File: src/rtl/stroke_painter.sv
// rtl/stroke_painter.sv - square-brush stroke rasteriser with clipping; optional eraser via STROKE_PAINTER_ERASER_EN
module stroke_painter #(
    parameter int H_RES = 640,
    parameter int V_RES = 480
) (
`ifdef STROKE_PAINTER_ERASER_EN
    input  logic        erase_in,
`endif
    input  logic        clk_in,
    input  logic        rst_n_in,
    input  logic        nf_in,
    input  logic        draw_in,
    input  logic [9:0]  cursor_loc_x,
    input  logic [8:0]  cursor_loc_y,
    input  logic [3:0]  cursor_color,
    input  logic [2:0]  stroke_width,
    output logic [18:0] fb_addr_out,
    output logic [3:0]  fb_data_out,
    output logic        fb_we_out,
    output logic        busy_out,
    output logic        done_out
);

    typedef enum logic [1:0] {IDLE, PAINT, DONE} state_t;

    state_t      state, state_nx;
    logic [9:0]  x0;
    logic [8:0]  y0;
    logic [3:0]  color;
    logic [2:0]  wm1;
    logic [2:0]  dx, dy, dx_nx, dy_nx;
    logic [9:0]  bx;
    logic [8:0]  by;
    logic [2:0]  ox, oy;
    logic [10:0] px;
    logic [9:0]  py;
    logic        latch, pos_ld, busy_nx, done_nx, in_range;
    logic [18:0] addr_nx;
    logic [3:0]  data_nx;
`ifdef STROKE_PAINTER_ERASER_EN
    logic        erase_q;
`endif

    // The position that will be on the outputs next cycle is formed here, so
    // the first position leaves on the very edge that accepts the trigger.
    always_comb begin
        state_nx = state;
        dx_nx    = dx;
        dy_nx    = dy;
        bx       = x0;
        by       = y0;
        ox       = dx;
        oy       = dy;
        latch    = 1'b0;
        pos_ld   = 1'b0;
        busy_nx  = 1'b0;
        done_nx  = 1'b0;
        case (state)
            IDLE: begin
                if (nf_in && draw_in) begin
                    state_nx = PAINT;
                    latch    = 1'b1;
                    pos_ld   = 1'b1;
                    busy_nx  = 1'b1;
                    dx_nx    = 3'd0;
                    dy_nx    = 3'd0;
                    bx       = cursor_loc_x;
                    by       = cursor_loc_y;
                    ox       = 3'd0;
                    oy       = 3'd0;
                end
            end
            PAINT: begin
                if (dx == wm1 && dy == wm1) begin
                    state_nx = DONE;
                    done_nx  = 1'b1;
                    dx_nx    = 3'd0;
                    dy_nx    = 3'd0;
                end else begin
                    pos_ld  = 1'b1;
                    busy_nx = 1'b1;
                    if (dx == wm1) begin
                        dx_nx = 3'd0;
                        dy_nx = dy + 3'd1;
                    end else begin
                        dx_nx = dx + 3'd1;
                    end
                    ox = dx_nx;
                    oy = dy_nx;
                end
            end
            DONE:    state_nx = IDLE;
            default: state_nx = IDLE;
        endcase
    end

    always_comb begin
        px       = {1'b0, bx} + {8'd0, ox};
        py       = {1'b0, by} + {7'd0, oy};
        in_range = (32'(px) < H_RES) && (32'(py) < V_RES);
        addr_nx  = 19'(py) * 19'(H_RES) + 19'(px);
`ifdef STROKE_PAINTER_ERASER_EN
        if (latch) data_nx = erase_in ? 4'h0 : cursor_color;
        else       data_nx = erase_q  ? 4'h0 : color;
`else
        data_nx = latch ? cursor_color : color;
`endif
    end

    always_ff @(posedge clk_in) begin
        if (!rst_n_in) begin
            state       <= IDLE;
            x0          <= '0;
            y0          <= '0;
            color       <= '0;
            wm1         <= '0;
            dx          <= '0;
            dy          <= '0;
            fb_addr_out <= '0;
            fb_data_out <= '0;
            fb_we_out   <= 1'b0;
            busy_out    <= 1'b0;
            done_out    <= 1'b0;
`ifdef STROKE_PAINTER_ERASER_EN
            erase_q     <= 1'b0;
`endif
        end else begin
            state     <= state_nx;
            dx        <= dx_nx;
            dy        <= dy_nx;
            busy_out  <= busy_nx;
            done_out  <= done_nx;
            fb_we_out <= pos_ld && in_range;
            if (latch) begin
                x0    <= cursor_loc_x;
                y0    <= cursor_loc_y;
                color <= cursor_color;
                wm1   <= stroke_width;
`ifdef STROKE_PAINTER_ERASER_EN
                erase_q <= erase_in;
`endif
            end
            if (pos_ld) begin
                fb_addr_out <= addr_nx;
                fb_data_out <= data_nx;
            end
        end
    end

endmodule

File: config.mk
export PLATFORM = asap7
export DESIGN_NAME = stroke_painter
export DESIGN_NICKNAME = d
export VERILOG_FILES = /design/src/rtl/stroke_painter.sv
export SDC_FILE = /design/constraint.sdc
export NUM_CORES = 1
export LEC_CHECK = 0
export BUFFER_PORTS_ARGS = -buffer_cell BUFx2_ASAP7_75t_R
export CORE_MARGIN = 0.5
export CORE_UTILIZATION = 50
export CORNER = TC
export DETAILED_ROUTE_END_ITERATION = 16
export GPL_TIMING_DRIVEN = 0
export PLACE_DENSITY = 0.71
export SYNTH_ARGS = -nofsm -noshare
export SYNTH_HDL_FRONTEND = slang
export SYNTH_SLANG_ARGS = --single-unit
File: constraint.sdc
# times in ps, capacitances in fF
create_clock -name clk_in -period 1025 [get_ports clk_in]
set_input_delay 0 -clock clk_in [delete_from_list [all_inputs] [get_ports clk_in]]
set_output_delay 0 -clock clk_in [all_outputs]
set_load 2 [all_outputs]
* Word-level counts from Yosys, hierarchy flattened
Cells that the tools add are included.
** Storage, ports and cells
- Output and inout port bits :: 26
- Flip-flop bits (word level) :: 60
** Cells by class
- $mul :: 1
- Muxes and demuxes :: 25
- Add/subtract/negate cells :: 5
- $lt $le $gt $ge :: 2
- Equal/unequal tests :: 5
- Reductions and logical operators :: 8
** Operator list (count)
- two-way mux 3 bit :: 8
- case mux 3 bit (2 select lines) :: 4
- two-way mux 10 bit :: 2
- adder 19 x 11 -> 19 bit :: 1
- two-way mux 9 bit :: 2
- multiplier 10 x 3 -> 12 bit (second input constant) :: 1
- adder 10 x 3 -> 11 bit :: 1
- less-than comparator 11 x 10 -> 1 bit (second input constant) :: 1
- adder 9 x 3 -> 10 bit :: 1
- less-than comparator 10 x 9 -> 1 bit (second input constant) :: 1
- adder 3 x 1 -> 3 bit (second input constant) :: 2
- == test 3 bit :: 2
- logical AND 1 bit :: 4
- two-way mux 1 bit :: 4
- two-way mux 2 bit :: 2
- two-way mux 4 bit :: 1
- inequality test 2 bit (second input constant) :: 2
- case mux 2 bit (2 select lines) :: 1
- AND reduction 2 bit :: 2
- == test 2 x 1 -> 1 bit (second input constant) :: 1
- zero test 2 bit :: 1
- case mux 1 bit (2 select lines) :: 1
- nonzero test 2 bit :: 1

* Longest topological paths before layout
Gate-level depths: netlist (run 1).
- Word-level depth :: 8
- Gate-level depth with buffers :: 25
- Mapped depth without buffers :: 24

* Worst setup path before layout (run 1)
Ideal clock, no wire load.
- Kind :: register to register
- Start :: register dx[0]
- End :: register fb_addr_out[17]
- Cell stages (with the launch flop) :: 26
- Buffers on the path :: 1
- Slack :: 136.0 ps
- Period minus slack after synthesis :: 889.0 ps
- Arrival :: 869.0 ps
- Data required time :: 1005.0 ps
- Cells stage by stage :: DFFHQNx1 -> XOR2x2 -> OR3x1 -> BUFx2 -> OR4x1 -> OA21x2 -> OA22x2 -> OA21x2 -> FAx1 -> OR5x1 -> AND5x1 -> AO32x1 -> OR3x1 -> NAND2x1 -> XNOR2x2 -> FAx1 -> INVx1 -> FAx1 -> OA31x2 -> MAJx2 -> MAJx2 -> AND2x2 -> OR4x1 -> FAx1 -> OA21x2 -> OA31x2
** Between the ends
- Word-level cells in the longest chain between the ends :: 7
- Elaborated cells on any way between the ends :: 16
- Those cells by class :: add/sub (4); mul (1); eq/ne (1); mux (9); reduce/logical (1)
** Ends and longest elaborated chain
- start: declaration :: RTL line 31 : logic [2:0] dx, dy, dx_nx, dy_nx;
- start signal: assignment :: RTL line 129 : dx <= dx_nx;
- == test 3 bit :: RTL line 74, 82
- two-way mux 3 bit or logical AND 1 bit (tied branches) :: RTL line 82, 74
- two-way mux 3 bit :: RTL line 74 : if (dx == wm1 && dy == wm1) begin
- case mux 3 bit (2 select lines) :: RTL line 58 : case (state)
- adder 9 x 3 -> 10 bit :: RTL line 99 : py = {1'b0, by} + {7'd0, oy};
- multiplier 10 x 3 -> 12 bit :: RTL line 101 : addr_nx = 19'(py) * 19'(H_RES) + 19'(px);
- adder 19 x 11 -> 19 bit :: RTL line 101
- end signal: assignment :: RTL line 144 : fb_addr_out <= addr_nx;
- end: declaration :: RTL line 17 : output logic [18:0] fb_addr_out,
Parallel ways exist; a longest one is shown, timed or not.
A chain may end at the register's enable or synchronous reset.

* Worst setup path after layout (run 1)
- Start :: register state[0]
- End :: register fb_addr_out[17]
** Between the ends
- Word-level cells in the longest chain between the ends :: 5
- Elaborated cells on any way between the ends :: 11
- Those cells by class :: add/sub (3); mul (1); eq/ne (1); mux (5); reduce/logical (1)
** Ends and longest elaborated chain
- start: declaration :: RTL line 26 : state_t state, state_nx;
- start signal: assignment :: RTL line 128 : state <= state_nx;
- == test 2 x 1 -> 1 bit or zero test 2 bit (tied branches) :: RTL line 58
- case mux 3 bit (2 select lines) or two-way mux 9 bit (tied branches) :: RTL line 58
- adder 9 x 3 -> 10 bit :: RTL line 99
- multiplier 10 x 3 -> 12 bit :: RTL line 101
- adder 19 x 11 -> 19 bit :: RTL line 101
Parallel ways exist; a longest one is shown, timed or not.

==> impl_results.md, run 1 <==
- Startpoint types: flip-flop
- Post-layout instance area: 76.9 um^2
- CP Data Required Time: around 1100 ps
- Initial Utilization: 50.6%
- Slew @ Worst Pin: 103 ps
- Largest family of logic cells by synthesized area: simple AND/OR/NAND/NOR gates
- CTS resizes: 0
- Post-synthesis simple-gate area fraction: between 20% and 30%
- Synth Register Bits: 60
- Type of the worst setup path: flip-flop to flip-flop
- Hold_sp: cursor_loc_y[4]
- Root Driver: BUFx4
- Setup violators final: 0
- Pre-CTS setup slack: 78.2 ps
- Worst path arrival time: between 900 and 1000 ps
- Hpwl dp: just under 1000 um
- Post-synthesis sequential area ratio: 26.9%
- Post-synthesis adder-cell area fraction: between 2 and 3%
- First-pass GRT wire length: between 2000 and 2500 um
- Clock period minus worst slack: 948 ps
- # Max-Cap Violations: 0
- Clk_skew: 3.85 ps
- Placed insts: approximately 670
- WHS: slightly above 5 ps
- RSZ-0062 raised after global routing: false
- Count of final hold-check violations: 0
- Cell Count, Final, Fillers Out: approximately 730
- Num CTS Buffers: 9
- IO buf count: 54
- Slew Limit Fails: 0
- Slew headroom: 67.7%
- Post-CTS Hold Buffers: 46
- Post-CTS Setup Bufs: 0
- Setup WS post-layout: between 70 and 80 ps
- Antenna Cells: 0
- Maximum clock frequency: about 1100 MHz
- Warnings, synthesis: 1
- Top Ports: 56
- # fillers: about 710
- Avg Inst Size Synth: around 0.12 um^2
- Row cnt: 42
- Register clock-pin slew on the reported worst setup and hold paths: 21 ps
- Critical Path Start: state[0]$_SDFFE_PN0P_
- VDD IR max: between 0.0008 and 0.0009 V
- DR vias: roughly 5000
- Gpl congestion: roughly 0.53
- GRT Resource Usage Total: 10.7%
- Status: finished clean
- P&R area growth vs syn: 18.2%
- Core area: around 130 um^2
- Pwr per Cell Area: ~3200 nW/um^2
- Commonest non-fill, non-tap cell in the layout: BUFx2
- Routed wire per std cell: about 1.8 um
- Die H: ~12 um
- Min-delay worst type: input pin to flip-flop
- Area of the mapped netlist: approximately 65 um^2
- DRC: 0
- XOR/XNOR Fraction of Synth Area: between 9 and 10%
- Post-synthesis compound-gate area fraction: 23.5%
- NumNets Final: between 600 and 700
- Die area: 154 um^2
- CTS max path bufs: 2
- H-tree levels: 3
- Crit share post-route: between 90 and 100%
- Via/cell ratio: between 6 and 7
- Fin Setup TNS: 0 ps
- CTS Sinks: 60
- Vias in the first global route: between 4000 and 5000
- Initial DRC Count: roughly 50
- CTS tree: built
- Placed cell area: 71.5 um^2
- Largest net degree at the start of global routing: 12
- Commonest non-fill, non-tap cells in the layout: BUFx2 (122), INVx1 (64), DFFHQNx1 (60), AND2x2 (43), NAND2x1 (34)
- R2R Path Start: state[0]$_SDFFE_PN0P_
- Chip width: approximately 12 um
- Leakage power figure: 67.9 nW
- TritonRoute pass-1 iters: 4
- Distinct cells, synth: 36
- Total Routed Length: 1290 um
- Final ANT Viol Nets: 0
- Maximum fanout along the worst path: 10
- Cells after Synth: about 530
- Total congestion overflow: 0
- Ratio of cells with drive above 1 in the final layout: roughly half
- Clk Latency, worst-skew pair: 64 ps
- Post-Synthesis Net Count: 568
- CP Capture Type: flip-flop
==> registers in the layout, indices dropped and copies added, names as in the netlist <==
| register | flops |
|---|---|
| busy_out | 1 |
| fb_data_out | 4 |
| y0 | 9 |
| dy | 3 |
| fb_we_out | 1 |
| fb_addr_out | 19 |
| dx | 3 |
| x0 | 10 |
| wm1 | 3 |
| done_out | 1 |
| state | 2 |
| color | 4 |
==> cells in the mapped netlist <==
library cell | instances | share of area [%]
NAND3x2 | 2 | 0.90
OA22x2 | 3 | 0.67
AND5x1 | 3 | 0.54
AO211x2 | 4 | 1.4
AO21x1 | 29 | 3.9
XNOR2x1 | 1 | 0.27
BUFx2 | 20 | 2.2
INVx1 | 64 | 4.3
OR3x1 | 18 | 2.4
XNOR2x2 | 24 | 5.9
BUFx6f | 3 | 0.67
OR5x1 | 2 | 0.36
AO21x2 | 1 | 0.16
OR4x1 | 12 | 1.9
AOI211x1 | 3 | 0.81
NAND2x1 | 34 | 4.6
AND4x1 | 9 | 1.4
AO22x1 | 2 | 0.40
AOI22x1 | 2 | 0.45
OA211x2 | 25 | 4.5
NOR2x1 | 28 | 3.8
DFFHQNx1 | 60 | 27
FAx1 | 7 | 2.2
AO32x1 | 6 | 1.1
NAND3x1 | 2 | 0.49
AND3x1 | 22 | 3.0
OA31x2 | 6 | 2.0
XOR2x2 | 15 | 3.7
OR2x2 | 24 | 3.2
MAJx2 | 3 | 0.60
OA21x2 | 29 | 4.5
AOI21x1 | 10 | 1.8
AO221x1 | 3 | 0.67
NOR3x1 | 6 | 1.5
OAI21x1 | 6 | 1.1
AND2x2 | 43 | 5.8
==> critical path, stage by stage (launching register included) <==
cell and delay [ps]:
DFFHQNx1 69, INVx1 22, BUFx2 36, OR3x1 36, BUFx2 38, BUFx2 46, NOR2x1 17, AO21x1 29
FAx1 46, OR5x1 65, AND4x1 30, AO32x1 42, OR3x1 40, NAND2x1 16, XNOR2x2 38, FAx1 26
INVx1 21, FAx1 37, OA31x2 42, MAJx2 32, MAJx2 28, AND2x2 19, OR4x1 21, FAx1 74
OA21x2 36, OA31x2 25
==> through the flow <==
step / utilization, % / total power, mW
6_report: 59.8 / 0.247
3_5_place_dp: 55.6 / 0.187
2_1_floorplan: - / 0.173
4_1_cts: 59.7 / 0.248
5_1_grt: 59.8 / 0.255
3_3_place_gp: 55.6 / 0.186
==> area by class of cell <==
class	instances	area, um^2	share of cell area [%]
Clock buffer	13	1.65	2.14
Sequential cell	60	17.5	22.7
Clock inverter	3	0.292	0.379
Multi-Input combinational cell	384	42.9	55.8
Inverter	64	2.80	3.64
Tap cell	84	2.45	3.18
Timing Repair Buffer	102	7.44	9.67
Buffer	23	1.90	2.46
==> cell families (layout without fill, tap and decap cells) <==
logic type | Yosys count | in the layout
compound gates | 129 | 129
simple gates | 205 | 205
xor+xnor | 40 | 40
buf+inv | 87 | 205
flops | 60 | 60
fa+ha+maj | 10 | 10
==> worst paths after layout <==
| kind | to | slack, ps | cells after the start |
|---|---|---|---|
| max | fb_addr_out[17]$_SDFFE_PN0P_ | 77 | 25 |
| min | y0[4]$_SDFFE_PN0P_ | 5 | 4 |
| max reg2reg | fb_addr_out[17]$_SDFFE_PN0P_ | 77 | 25 |
| min reg2reg | y0[1]$_SDFFE_PN0P_ | 75 | 2 |
==> per-layer routing <==
layer	up-vias	routed length (um)	GRT usage [%]
M3	248	640	22.1
M4	35	91	2.19
M5	0	28	3.15
M1	2019	-	-
M2	2675	524	24.4
M6	0	0	0
M7	-	0	0
==> report_power, final <==
part	internal (mW)	switching [mW]
logic	0.0525	0.0523
registers	0.0797	0.00332
clock network	0.0313	0.0282
(Power assumes the default switching activity.)
==> run 2, diff against run 1 <==
--- a/config.mk
+++ b/config.mk
@@ -5,7 +5,7 @@
 export SDC_FILE = /design/constraint.sdc
 export NUM_CORES = 1
 export LEC_CHECK = 0
-export BUFFER_PORTS_ARGS = -buffer_cell BUFx2_ASAP7_75t_R
+export BUFFER_PORTS_ARGS = -buffer_cell BUFx3_ASAP7_75t_R
 export CORE_MARGIN = 0.5
 export CORE_UTILIZATION = 50
 export CORNER = TC
==> constraint.sdc (replaced) <==
# times in ps, capacitances in fF
create_clock -name clk_in -period 1070 [get_ports clk_in]
set_input_delay 0 -clock clk_in [delete_from_list [all_inputs] [get_ports clk_in]]
set_output_delay 0 -clock clk_in [all_outputs]
set_load 2 [all_outputs]
==> run 2 against run 1 <==
  * Design area up 1.2%
  * Critical path type unchanged
  * Global-route usage increased by 0.23 points
  * Setup slack better by 43 ps
  * Register-to-register slack improved by 43 ps
  * Power is essentially flat
  * Count of clock-buffer cells in the layout rose by 1
  * Routed wire length rose by 0.86%
==> impl_results.md, run 2 (synthesis gave the netlist of run 1 again) <==
- Status: finished clean
- # Max-Cap Violations: 0
- Ratio of cells with drive above 1 in the final layout: around half
- Most flops, register: fb_addr_out
- Initial Utilization: 50.6%
- Chip width: between 10 and 15 um
- Clk_skew: approximately 3.6 ps
- First-pass GRT wire length: roughly 2100 um
- Die H: approximately 12 um
- Total Power: ~250 uW
- # fillers: ~720
- Row cnt: between 40 and 50
- H-tree levels: 3
- DRC: 0
- Initial DRC Count: 82
- Die area: 154 um^2
- Logic gate share of total power: a little over two fifths
- DR vias: 5016
- FF-to-FF End: fb_addr_out[17]$_SDFFE_PN0P_
- NumNets Final: approximately 680
- Final ANT Viol Nets: 0
- Total congestion overflow: 0
- Clock power frac: around a quarter
- Worst path arrival time: 1000 ps
- WHS: about 3.1 ps
- CTS Sinks: 60
- Internal power: between 150 and 200 uW
- Antenna Cells: 0
- Post-CTS Setup Bufs: 0
- Max FFs per register: 19
- Vias in the first global route: between 4000 and 5000
- Slew @ Worst Pin: 106 ps
- Gpl congestion: around 0.53
- IO buf count: between 50 and 60
- Sw Pwr: 79.6 uW
- GRT Resource Usage Total: 10.9%
- Routed wire per std cell: about 1.8 um
- Fin Setup TNS: 0 ps
- Hold Crit Endpoint: fb_addr_out[16]$_SDFFE_PN0P_
- Flop pwr share: about 32%
- Min-delay worst type: input pin to flip-flop
- CTS max path bufs: 2
- Startpoint types: flip-flop
- Reg2reg path depth: 25
- Switching portion of total power: about 32%
- Root Driver: BUFx4
- Via/cell ratio: 6.87
- Core area: roughly 130 um^2
- Slew headroom: between 60% and 70%
- Num CTS Buffers: 9
- CP Data Required Time: roughly 1100 ps
- WHS Path Cells: 4
- Largest registers: fb_addr_out: 19 flops, x0: 10 flops, y0: 9 flops
- Hpwl dp: just under 1000 um
- Hold_sp: rst_n_in
- Type of the worst setup path: flip-flop to flip-flop
- Commonest non-fill, non-tap cells in the layout: BUFx2 (66), INVx1 (64), DFFHQNx1 (60), BUFx3 (54), AND2x2 (43)
- Commonest non-fill, non-tap cell in the layout: BUFx2
- Count of final hold-check violations: 0
- VDD IR max: around 0.0012 V
- RSZ-0062 raised after global routing: false
- Setup violators final: 0
- Worst R2R Setup Slack: between 100 and 150 ps
- Clk Latency, worst-skew pair: roughly 63 ps
- Pwr per Cell Area: ~3200 nW/um^2
- R2R Path Start: dx[0]$_SDFFE_PN0P_
- Top Ports: 56
- Largest net degree at the start of global routing: 11
- Maximum fanout along the worst path: 10
- CP Capture Type: flip-flop
- CTS tree: built
- Slew Limit Fails: 0
- Total Routed Length: ~1300 um
- P&R area growth vs syn: 19.6%
- Maximum clock frequency: 1050 MHz
- Leakage power figure: between 70 and 80 nW
- Crit share post-route: between 80 and 90%
- TritonRoute pass-1 iters: 4
- Clock period minus worst slack: around 950 ps
- Register clock-pin slew on the reported worst setup and hold paths: approximately 22 ps
[run 2: repair_timing]
action / in CTS / in global routing
hold endpoints to repair: 34 / 0
gates resized for setup: 0 / 0
hold buffers: 46 / 0
[run 2: power groups by stage]
stage	Sequential [mW]	Combinational, mW	Clock (mW)
finish	0.0796	0.103	0.0650
global route	0.0799	0.107	0.0677
CTS	0.0796	0.103	0.0653
detailed placement	0.0823	0.0996	0
global placement	0.0823	0.0986	0
floorplan	0.0819	0.0835	0
[run 2: layer usage]
metal | track usage (%) | vias to the layer above | wire (um)
M1 | - | 2015 | -
M3 | 23.2 | 263 | 657
M7 | 0 | - | 0
M2 | 24.7 | 2699 | 510
M5 | 2.92 | 0 | 26
M6 | 0 | 0 | 0
M4 | 2.11 | 39 | 101
[run 2: layout make-up]
class | instances | area [um^2] | area share, %
Buffer | 23 | 1.90 | 2.43
Multi-Input combinational cell | 384 | 42.9 | 55.1
Clock inverter | 1 | 0.0729 | 0.0937
Clock buffer | 14 | 2.14 | 2.75
Timing Repair Buffer | 100 | 8.08 | 10.4
Inverter | 64 | 2.80 | 3.60
Sequential cell | 60 | 17.5 | 22.5
Tap cell | 84 | 2.45 | 3.15
[run 2: worst max-delay path by stage]
stage / from / endpoint / slack [ps] / cells past startpoint
3_5_place_dp: state[1]$_SDFFE_PN0P_ / fb_addr_out[17]$_SDFFE_PN0P_ / 123 / 24
2_1_floorplan: dx[0]$_SDFFE_PN0P_ / fb_addr_out[17]$_SDFFE_PN0P_ / 181 / 25
4_1_cts: state[0]$_SDFFE_PN0P_ / fb_addr_out[17]$_SDFFE_PN0P_ / 120 / 25
5_1_grt: state[0]$_SDFFE_PN0P_ / fb_addr_out[17]$_SDFFE_PN0P_ / 84 / 25
3_3_place_gp: state[0]$_SDFFE_PN0P_ / fb_addr_out[17]$_SDFFE_PN0P_ / 130 / 25
6_report: dx[0]$_SDFFE_PN0P_ / fb_addr_out[17]$_SDFFE_PN0P_ / 120 / 25
[run 2: per-stage QoR]
stage                     cells  utilization, %  worst slack (ps)  area (um^2)
after floorplan             531               -               181         65.1
after global placement      669            56.2               130         72.3
after detailed placement    669            56.2               123         72.3
after CTS                   730            60.5               120         77.8
after global routing        730            60.5              83.9         77.8
final                       730            60.5               120         77.8
[run 2: critical path, stage by stage, from the launching register on]
cell and delay, ps:
DFFHQNx1 72, XOR2x2 44, OR3x1 41, BUFx2 37
OR4x1 42, OA21x2 19, OA22x2 28, OA21x2 22
FAx1 56, OR5x1 49, AND5x1 47, AO32x1 38
OR3x1 29, NAND2x1 12, XNOR2x2 31, FAx1 22
INVx1 22, FAx1 30, OA31x2 30, MAJx2 36
MAJx2 31, AND2x2 19, OR4x1 42, FAx1 73
OA21x2 36, OA31x2 25
